### src/rtl/mem_stream_reader.sv
// mem_stream_reader
// Reads a burst of consecutive words from a single-port BRAM (one-cycle read
// latency) and streams them out over a valid/ready interface. A 2-entry FIFO
// absorbs the read latency so the stream sustains one word per cycle, and
// reads stall under backpressure.
//
// Ports
//   clock, reset_n            single clock, async active-low reset
//   start                     one-cycle burst request (ignored while busy/done)
//   base_address, length      burst parameters, sampled with start
//   busy, done                burst in progress / one-cycle completion pulse
//   ram_enable, write_enable  BRAM control (write_enable tied low)
//   address                   BRAM read address
//   output_data               BRAM read data, valid the cycle after ram_enable
//   out_data, out_valid       streamed word and its valid flag
//   out_ready                 consumer accept
//
// state | meaning
// IDLE  | waiting for start, no reads, stream empty
// READ  | issuing reads, bounded to two words outstanding
// DRAIN | all reads issued, waiting for the final handshake
module mem_stream_reader #(
  parameter int RAM_WIDTH     = 32,
  parameter int RAM_ADDR_BITS = 9
) (
  input  logic                     clock,
  input  logic                     reset_n,
  input  logic                     start,
  input  logic [RAM_ADDR_BITS-1:0] base_address,
  input  logic [RAM_ADDR_BITS:0]   length,
  output logic                     busy,
  output logic                     done,
  output logic                     ram_enable,
  output logic                     write_enable,
  output logic [RAM_ADDR_BITS-1:0] address,
  input  logic [RAM_WIDTH-1:0]     output_data,
  output logic [RAM_WIDTH-1:0]     out_data,
  output logic                     out_valid,
  input  logic                     out_ready
);

  typedef enum logic [1:0] {IDLE, READ, DRAIN} state_t;

  localparam logic [RAM_ADDR_BITS-1:0] ADDR_ONE = 1;
  localparam logic [RAM_ADDR_BITS:0]   CNT_ONE  = 1;
  localparam logic [RAM_ADDR_BITS:0]   CNT_ZERO = 0;

  state_t                   state;
  logic [RAM_ADDR_BITS:0]   reads_left;
  logic [RAM_ADDR_BITS:0]   words_left;
  logic                     in_flight;
  logic [RAM_WIDTH-1:0]     fifo_mem [2];
  logic                     wr_ptr;
  logic                     rd_ptr;
  logic [1:0]               fifo_count;
  logic [1:0]               outstanding;
  logic                     pop;

  assign write_enable = 1'b0;
  assign busy         = (state != IDLE);
  assign out_valid    = (fifo_count != 2'd0);
  assign out_data     = fifo_mem[rd_ptr];
  assign pop          = out_valid && out_ready;

  // Words issued but not yet handed off: buffered plus the one in the BRAM
  // pipeline. Capping this at two keeps the FIFO from ever overflowing; a pop
  // in the same cycle frees a slot, which is what lets the stream run at
  // full rate.
  assign outstanding = fifo_count + {1'b0, in_flight};
  assign ram_enable  = (state == READ) &&
                       ((outstanding < 2'd2) || ((outstanding == 2'd2) && pop));

  always_ff @(posedge clock or negedge reset_n) begin
    if (!reset_n) begin
      state       <= IDLE;
      reads_left  <= CNT_ZERO;
      words_left  <= CNT_ZERO;
      address     <= '0;
      done        <= 1'b0;
      in_flight   <= 1'b0;
      wr_ptr      <= 1'b0;
      rd_ptr      <= 1'b0;
      fifo_count  <= 2'd0;
      fifo_mem[0] <= '0;
      fifo_mem[1] <= '0;
    end else begin
      done      <= 1'b0;
      in_flight <= ram_enable;

      if (in_flight) begin
        fifo_mem[wr_ptr] <= output_data;
        wr_ptr           <= ~wr_ptr;
      end
      if (pop) begin
        rd_ptr     <= ~rd_ptr;
        words_left <= words_left - CNT_ONE;
      end
      fifo_count <= fifo_count + {1'b0, in_flight} - {1'b0, pop};

      if (ram_enable) begin
        address    <= address + ADDR_ONE;
        reads_left <= reads_left - CNT_ONE;
      end

      case (state)
        IDLE: begin
          // A start landing on the done cycle belongs to the finished burst.
          if (start && !done) begin
            if (length == CNT_ZERO) begin
              done <= 1'b1;
            end else begin
              state      <= READ;
              address    <= base_address;
              reads_left <= length;
              words_left <= length;
            end
          end
        end
        READ: begin
          if (ram_enable && (reads_left == CNT_ONE)) state <= DRAIN;
        end
        DRAIN: begin
          if (pop && (words_left == CNT_ONE)) begin
            state <= IDLE;
            done  <= 1'b1;
          end
        end
        default: state <= IDLE;
      endcase
    end
  end

endmodule

### config.mk
export PLATFORM = ihp-sg13g2
export DESIGN_NAME = mem_stream_reader
export DESIGN_NICKNAME = d
export VERILOG_FILES = /design/src/rtl/mem_stream_reader.sv
export SDC_FILE = /design/constraint.sdc
export NUM_CORES = 1
export LEC_CHECK = 0
export ABC_CLOCK_PERIOD_IN_PS = 1300
export BUFFER_PORTS_ARGS = -buffer_cell sg13g2_buf_2
export CAP_MARGIN = 20
export CORE_MARGIN = 17
export CORE_UTILIZATION = 45
export CTS_BUF_LIST = sg13g2_buf_4 sg13g2_buf_8 sg13g2_buf_16
export CTS_CLUSTER_DIAMETER = 120
export DETAILED_ROUTE_END_ITERATION = 6
export GPL_TIMING_DRIVEN = 0
export PLACE_DENSITY = 0.72
export SYNTH_ARGS = -nofsm -noshare
export SYNTH_HDL_FRONTEND = slang
export SYNTH_SLANG_ARGS = --single-unit
### constraint.sdc
create_clock -name clock -period 1.3 [get_ports clock]
set_input_delay 0.39 -clock clock [delete_from_list [all_inputs] [get_ports clock]]
set_output_delay 0.39 -clock clock [all_outputs]
set_load 0.02 [all_outputs]
==> impl_metrics.json, run 1 <==
{
  "status": "finished, violations left",
  "violations": "max-fanout violations, negative setup slack",
  "critical_path_class": "flip-flop to primary output",
  "p_leak_uw": 0.570,
  "timing.final.ws_setup_ns": -0.242,
  "clock_path_buffers": 2,
  "utilization_pct": 60.5,
  "critPathArrivalTime_ns": 1.15,
  "placed_area_um2": 9840,
  "antenna_found_initial": 0,
  "layout_commonest_cell": "mux2_1",
  "hp-class": "input port to flip-flop",
  "clkSinkCount": 101,
  "ys_seq_area_share_pct": 56.9,
  "hold_violations": 0,
  "cpMaxStageDelayCell": "dfrbpq_2",
  "die_area_um2": 29900,
  "drive_gt1_share_pct": 28.4,
  "first_iter_violations": 137,
  "p_int_uw": 11600,
  "grt_max_degree": 17,
  "synthDominantCellAreaShare_pct": 56.9,
  "antenna_cells": 0,
  "ys_warn_count": 1,
  "yosys.area.top_type": "dfrbpq_1",
  "tightest_slew_ns": 0.331,
  "pwr-share-seq_pct": 45.0,
  "avgSynthCellArea_um2": 22.3,
  "row_count": 36,
  "power_uw": 15500,
  "rsz0062_at_grt": "yes",
  "worstPathCellList": "buf_8 -> buf_16 -> mux2_1 -> buf_8",
  "gp_congestion": 0.542,
  "setup_tns_ns": -7.51,
  "synth-seq-cells": 101,
  "slew_viol_final": 0,
  "dr.pass1.iters": 4,
  "cpMostUsedCell": "buf_8",
  "dp_hpwl_um": 12500,
  "switchingPower_uw": 3870,
  "gr-total-overflow": 0,
  "nets": 623,
  "start_util_pct": 46.2,
  "slowest_delay_ns": 0.24,
  "max_freq_mhz": 649,
  "area_growth_pct": 31.0,
  "cts_tree": "done",
  "routed_wl_um": 16800,
  "path_clk_slew_ns": 0.04,
  "min_period_over_period_pct": 119,
  "wire_per_inst_um": 29.1,
  "nWellTaps": 0,
  "stdcell_area_um2": 11400,
  "syn_inst": 389,
  "vias": 3445,
  "synthTopCellsByArea": "dfrbpq_1 (57%), mux2_1 (20%), o21ai_1 (3.5%)",
  "drc": 0,
  "clockRootBuffer": "buf_4",
  "final_period_minus_worst_setup_slack_ns": 1.54,
  "synthesis.area_um2": 8690,
  "crit_family": "buffers and inverters",
  "clk_latency_ns": 0.46,
  "via_per_inst": 5.97,
  "cp-start-kind": "flip-flop",
  "cp_num_buf_inv": 3,
  "vdd_drop_max_mv": 19.9,
  "die_h_um": 173,
  "pwr-share-clk_pct": 18.3,
  "core_um2": 18800,
  "grt_pass1_vias": 3807,
  "io_pins": 101,
  "ant_nets": 0,
  "grt_first_pass_wirelength_um": 25900,
  "final_cell_mix": "mux2_1 (97), dfrbpq_1 (95), buf_2 (89)",
  "die_w_um": 173,
  "cts_buffers": 17,
  "fin_skew_ns": 0.00470,
  "synth_fp_nets": 444,
  "hold_buffers": 0,
  "drv_fanout": 1,
  "io_buffers": 99,
  "max_slew_margin_pct": 86.8,
  "path_max_fanout": 8,
  "switching_share_pct": 25.0,
  "setup_violations": 34,
  "crit_required_ns": 0.91,
  "synth_cell_types": 32,
  "max_cap_violations": 0,
  "powerDensity_nw_per_um2": 1360,
  "synth_ff_type": "dfrbpq_1",
  "ctsHtreeMaxLevel": 4,
  "comb_power_share_pct": 36.7,
  "endpoint_kind": "primary output",
  "grtUsageTotal_pct": 7.55
}
## timing repair
item | in CTS | in global routing
resized for setup | 52 | 35
pin swaps | 3 | 8
setup buffers | 29 | 11
endpoints found under the setup margin | 57 | 77
## per-layer routing
metal	part of all wire, %	routed length [µm]	vias up	track usage (%)
Metal5	0	0	-	0
Metal4	1.0	174	0	0.150
Metal2	56	9370	1603	19.3
Metal3	43	7250	31	11.7
Metal1	-	-	1811	-
## through the flow
stage | setup WS, ns | hold WS (ns) | cells
after CTS | -0.341 | 0.0730 | 571
after floorplan | 0.0857 | 0.259 | 389
final | -0.242 | 0.0881 | 577
after detailed placement | -0.549 | 0.280 | 523
after global routing | -0.310 | 0.0563 | 577
after global placement | -0.556 | 0.270 | 488
## cell families (layout without fill, tap and decap cells)
family	after synthesis	in the layout	synth area share, %
buffers and inverters	30	218	3.80
AO/OA/AOI/OAI	38	38	4.11
XOR/XNOR	30	30	5.01
other	1	1	0.0835
flip-flops	101	101	56.9
multiplexers	97	97	20.2
AND/OR/NAND/NOR	92	92	9.83
## final timing paths
path / slack (ns) / start / to / cells after the start
max: -0.24 / rd_ptr / out_data[17] / 4
max in group asynchronous: 0.13 / reset_n / fifo_mem[5] / 5
max reg2reg: 0.06 / fifo_count[1] / words_left[8] / 10
min: 0.09 / base_address[0] / address[0] / 3
min in group asynchronous: 0.27 / reset_n / words_left[6] / 2
min reg2reg: 0.29 / wr_ptr / wr_ptr / 1
## sequential cells by signal, indices dropped and copies added, names as in the netlist
| register | count |
|---|---|
| done | 1 |
| in_flight | 1 |
| words_left | 10 |
| reads_left | 10 |
| fifo_mem | 64 |
| rd_ptr | 1 |
| state | 2 |
| fifo_count | 2 |
| wr_ptr | 1 |
| address | 9 |
## power by group through the flow
stage	clock [µW]	sequential, µW	combinational, µW
final	2840	6980	5700
after CTS	2890	6950	5310
after detailed placement	0	6940	4590
after global routing	3020	7100	6090
after global placement	0	6900	4430
after floorplan	0	6860	3150
## synthesized netlist by cell type (all sizes together) (2+ instances only)
cell,count
dfrbpq,101
mux2,97
o21ai,34
buf,26
nand2,24
xor2,21
nand3,11
nand4,9
nor3,9
xnor2,9
nand2b,8
nor2b,7
nor2,6
inv,4
nor4,4
and2,3
or2,3
or4,3
a21o,2
a21oi,2
and3,2
## tightest hold or removal path: cells and delay by family
kind / cells / cell delay (ns)
buffers and inverters: 1 / 0.06
AND/OR/NAND/NOR: 1 / 0.03
AO/OA/AOI/OAI: 1 / 0.03
## area by class of cell
class,count,area (µm²)
buffer,21,243
clock buffer,17,740
clock inverter,11,59.9
fill,895,7430
inverter,4,27.2
multi-input combinational,257,3440
sequential,101,4960
tie,1,7.26
timing repair buffer,165,1910
(Power assumes the default switching activity.)
==> run 2, diff against run 1 <==
Settings changed: GPL_TIMING_DRIVEN 0 to not set, RECOVER_POWER set to 25.
==> run 2 against run 1 <==
Effect of this change:
- the flow still finishes with violations (max-fanout violations, negative setup slack)
- wire length down 6.0%
- maximum frequency up 1.2%
- clock skew up 0.0030 ns
- largest cell class unchanged
- sequential power about the same
- non-clock buffer count down 16
==> impl_metrics.json, run 2 (synthesis results as in run 1) <==
{
  "status": "finished, violations left",
  "violations": "max-fanout violations, negative setup slack",
  "gr-total-overflow": 0,
  "critPathArrivalTime_ns": 1.13,
  "via_per_inst": 5.92,
  "grt_max_degree": 17,
  "critical_path_class": "flip-flop to primary output",
  "cts_buffers": 17,
  "hp-class": "input port to flip-flop",
  "top_regs": "fifo_mem x64, reads_left x10, words_left x10",
  "rr_startpoint": "in_flight",
  "drc": 0,
  "max_cap_violations": 0,
  "area_growth_pct": 25.4,
  "clk_latency_ns": 0.46,
  "powerDensity_nw_per_um2": 1350,
  "vdd_drop_max_mv": 8.14,
  "rsz0062_at_grt": "yes",
  "path_clk_slew_ns": 0.04,
  "hold_buffers": 0,
  "vias": 3323,
  "die_area_um2": 29900,
  "clkSinkCount": 101,
  "layout_commonest_cell": "buf_2",
  "grt_first_pass_wirelength_um": 25200,
  "stdcell_area_um2": 10900,
  "fin_skew_ns": 0.00772,
  "cts_tree": "done",
  "min_period_over_period_pct": 117,
  "gp_congestion": 0.545,
  "first_iter_violations": 118,
  "io_pins": 101,
  "final_period_minus_worst_setup_slack_ns": 1.52,
  "routed_wl_um": 15800,
  "grtUsageTotal_pct": 7.27,
  "grt_pass1_vias": 3734,
  "dr.pass1.iters": 4,
  "clock_path_buffers": 2,
  "max_slew_margin_pct": 86.9,
  "setup_tns_ns": -6.79,
  "crit_required_ns": 0.91,
  "wl_metal2_um": 8590,
  "fillers": 931,
  "hold_violations": 0,
  "tightest_slew_ns": 0.329,
  "final_cell_mix": "buf_2 (103), mux2_1 (97), dfrbpq_1 (95)",
  "p_leak_uw": 0.586,
  "clockRootBuffer": "buf_4",
  "wl_metal3_um": 7060,
  "topRoutingLayerUsed": "Metal4",
  "core_um2": 18800,
  "power_uw": 14700,
  "startpoint": "rd_ptr",
  "wl_metal4_um": 143,
  "max_freq_mhz": 656,
  "timing.final.ws_setup_ns": -0.224,
  "path_max_fanout": 8,
  "placed_cells": 523,
  "setup_violations": 34,
  "antenna_found_initial": 0,
  "antenna_cells": 0,
  "placed_area_um2": 9880,
  "die_w_um": 173,
  "io_buffers": 99,
  "slew_viol_final": 0,
  "drv_fanout": 1,
  "die_h_um": 173,
  "largest_reg_flops": 64,
  "hold_path_startpoint": "base_address[6]",
  "cp-start-kind": "flip-flop",
  "ctsHtreeMaxLevel": 4,
  "drive_gt1_share_pct": 27.1,
  "dp_hpwl_um": 12200,
  "endpoint_kind": "primary output",
  "start_util_pct": 46.2,
  "wire_per_inst_um": 28.1,
  "ant_nets": 0,
  "largest-register": "fifo_mem",
  "nets": 607,
  "rrSetupSlack_ns": 0.11,
  "finalNonFillerCells": 561,
  "nWellTaps": 0,
  "row_count": 36
}
-- run 2: critical path: stages, from the launching register on --
cell	delay (ns)
dfrbpq_2	0.27
buf_8	0.13
mux2_1	0.17
buf_2	0.11
-- run 2: power by group --
group | total (µW) | switching, µW | internal (µW)
registers | 6990 | 645 | 6350
clock network | 2830 | 924 | 1900
logic | 4910 | 2130 | 2780
total | 14700 | 3700 | 11000
-- run 2: through the flow --
stage	worst slack [ns]	hold slack [ns]	utilization, %
2_1_floorplan	0.0857	0.259	-
3_3_place_gp	-0.0183	0.270	52.5
3_5_place_dp	-0.0682	0.277	52.5
4_1_cts	-0.249	0.0775	57.5
5_1_grt	-0.281	0.0719	58.0
6_report	-0.224	0.0887	58.0
-- run 2: final cells by class --
type	count	area [µm²]	area share, %
Inverter	4	23.6	0.216
Timing Repair Buffer	170	1700	15.6
Multi-Input combinational cell	257	3410	31.3
Clock buffer	17	740	6.79
Tie cell	1	7.26	0.0666
Clock inverter	11	59.9	0.549
Sequential cell	101	4960	45.5
-- run 2: what timing repair did --
item,4_1_cts,5_1_grt
gates resized for setup,14,14
setup buffers,7,5
setup endpoints to repair,35,44
pin swaps,4,4
-- run 2: layer usage --
layer / up-vias / global-route usage, %
Metal1: 1770 / -
Metal2: 1518 / 18.2
Metal3: 35 / 11.7
Metal4: 0 / 0
Metal5: - / 0
-- run 2: final timing paths --
path	endpoint	depth (start not counted)
setup / recovery	out_data[5]	3
hold / removal	address[6]	3
setup reg to reg	address[2]	8
hold reg to reg	wr_ptr	1
max in group asynchronous	fifo_mem[34]	3
min in group asynchronous	reads_left[1]	2
==> run 3, diff against run 2 <==
Settings changed: SETUP_SLACK_MARGIN set to 0.02, SLEW_MARGIN set to 25.
==> run 3 against run 2 <==
Effect of this change:
- the flow still finishes with violations (max-fanout violations, negative setup slack)
- largest power group unchanged
- die area did not move
- wire length grew 0.15%
- critical path type unchanged
- design area increased by 0.12%
==> impl_metrics.json, run 3 (synthesis results as in run 1) <==
{
  "status": "finished, violations left",
  "violations": "max-fanout violations, negative setup slack",
  "pwr-share-seq_pct": 47.5,
  "pwr-share-clk_pct": 19.2,
  "ant_nets": 0,
  "start_util_pct": 46.2,
  "placed_cells": 523,
  "hp-class": "input port to flip-flop",
  "min_period_over_period_pct": 117,
  "powerDensity_nw_per_um2": 1350,
  "die_h_um": 173,
  "dpl_worst_slack_ns": -0.0682,
  "path_clk_slew_ns": 0.04,
  "final_period_minus_worst_setup_slack_ns": 1.52,
  "cts_buffers": 17,
  "endpoint_kind": "primary output",
  "grtUsageTotal_pct": 7.27,
  "grt_first_pass_wirelength_um": 25200,
  "nWellTaps": 0,
  "cp-start-kind": "flip-flop",
  "switching_share_pct": 25.1,
  "comb_power_share_pct": 33.4,
  "fin_skew_ns": 0.00702,
  "cp_num_buf_inv": 2,
  "via_per_inst": 5.91,
  "hold_violations": 0,
  "grt_max_degree": 17,
  "vdd_drop_max_mv": 14.9,
  "slew_viol_final": 0,
  "placed_area_um2": 9880,
  "dp_hpwl_um": 12200,
  "critPathArrivalTime_ns": 1.13,
  "antenna_found_initial": 0,
  "gp_congestion": 0.545,
  "top_regs": "fifo_mem x64, reads_left x10, words_left x10",
  "routed_wl_um": 15800,
  "clockRootBuffer": "buf_4",
  "drv_fanout": 1,
  "max_slew_margin_pct": 87.0,
  "fin_hold_ws_ns": 0.0920,
  "rrSetupSlack_ns": 0.11,
  "tightest_slew_ns": 0.325,
  "p_int_uw": 11000,
  "io_buffers": 99,
  "cts_tree": "done",
  "finalNonFillerCells": 561,
  "ctsHtreeMaxLevel": 4,
  "crit_required_ns": 0.91,
  "slowest_delay_ns": 0.27,
  "path_max_fanout": 8,
  "drive_gt1_share_pct": 27.5,
  "crit_family": "flip-flops",
  "worstPathCellList": "buf_8 -> mux2_1 -> buf_2",
  "die_area_um2": 29900,
  "core_um2": 18800,
  "rsz0062_at_grt": "yes",
  "gr-total-overflow": 0,
  "hold_depth": 3,
  "area_growth_pct": 25.6,
  "setup_tns_ns": -6.69,
  "die_w_um": 173,
  "setup_violations": 34,
  "timing.final.ws_setup_ns": -0.220,
  "antenna_cells": 0,
  "first_iter_violations": 123,
  "critical_path_class": "flip-flop to primary output",
  "io_pins": 101,
  "row_count": 36,
  "largest_reg_flops": 64,
  "max_cap_violations": 0,
  "final_cell_mix": "buf_2 (103), mux2_1 (97), dfrbpq_1 (95)",
  "clock_path_buffers": 2,
  "p_leak_uw": 0.585,
  "dr.pass1.iters": 5,
  "wire_per_inst_um": 28.2,
  "largest-register": "fifo_mem",
  "grt_pass1_vias": 3734,
  "layout_commonest_cell": "buf_2",
  "switchingPower_uw": 3700,
  "stdcell_area_um2": 10900,
  "rr_worst_depth": 8,
  "vias": 3313,
  "hold_buffers": 0,
  "nets": 607,
  "path_depth": 3,
  "drc": 0,
  "cpMaxStageDelayCell": "dfrbpq_2",
  "max_freq_mhz": 658,
  "clk_latency_ns": 0.46,
  "clkSinkCount": 101
}
[run 3: cell types whose count changed in the layout (fill, tap and decap cells not counted)]
cell      change
nand2b_1      -1
nand2b_2      +1
nor3_1        -1
nor3_2        +1
[run 3: worst reg2reg max path: cells and delay by family (launching register included)]
family | cells | stage delay (ns)
AOI/OAI and AO/OA | 2 | 0.19
xor gates and xnor gates | 2 | 0.25
buffers and inverters | 3 | 0.32
DFF | 1 | 0.21
and+or+nand+nor | 1 | 0.10
[run 3: what timing repair did]
action,4_1_cts,5_1_grt
gates resized for setup,15,15
pin swaps,4,4
endpoints found under the setup margin,35,47
setup buffers,7,5
[run 3: area by class of cell]
type,count,area (µm²)
tie cells,1,7.26
repair buffers,170,1700
clock inverters,11,59.9
flip-flops and latches,101,4960
clock buffers,17,740
fillers,933,7900
inverters,4,23.6
multi-input cells,257,3420
[run 3: stage by stage]
step | util [%] | power [µW]
after floorplan | - | 10000
after global placement | 52.5 | 11400
after detailed placement | 52.5 | 11500
after CTS | 57.5 | 14600
after global routing | 58.0 | 15500
final | 58.0 | 14700
[run 3: worst paths after layout]
kind	from	to
hold / removal	base_address[6]	address[6]
setup / recovery	rd_ptr	out_data[5]
hold reg to reg	wr_ptr	wr_ptr
min in group asynchronous	reset_n	reads_left[1]
setup reg to reg	in_flight	address[2]
max in group asynchronous	reset_n	fifo_mem[9]
[run 3: layer usage]
layer / track usage [%] / share of wire [%] / wire (µm)
Metal2: 18.2 / 55 / 8700
Metal3: 11.7 / 45 / 7040
Metal4: 0 / 0.46 / 73
Metal5: 0 / 0 / 0
[run 3: power groups by stage]
| stage | Combinational [µW] | Clock, µW | Sequential (µW) |
|---|---|---|---|
| finish | 4920 | 2830 | 7000 |
| global route | 5320 | 2990 | 7140 |
| CTS | 4730 | 2870 | 7000 |
| detailed placement | 4500 | 0 | 7040 |
| global placement | 4450 | 0 | 6970 |
| floorplan | 3150 | 0 | 6860 |
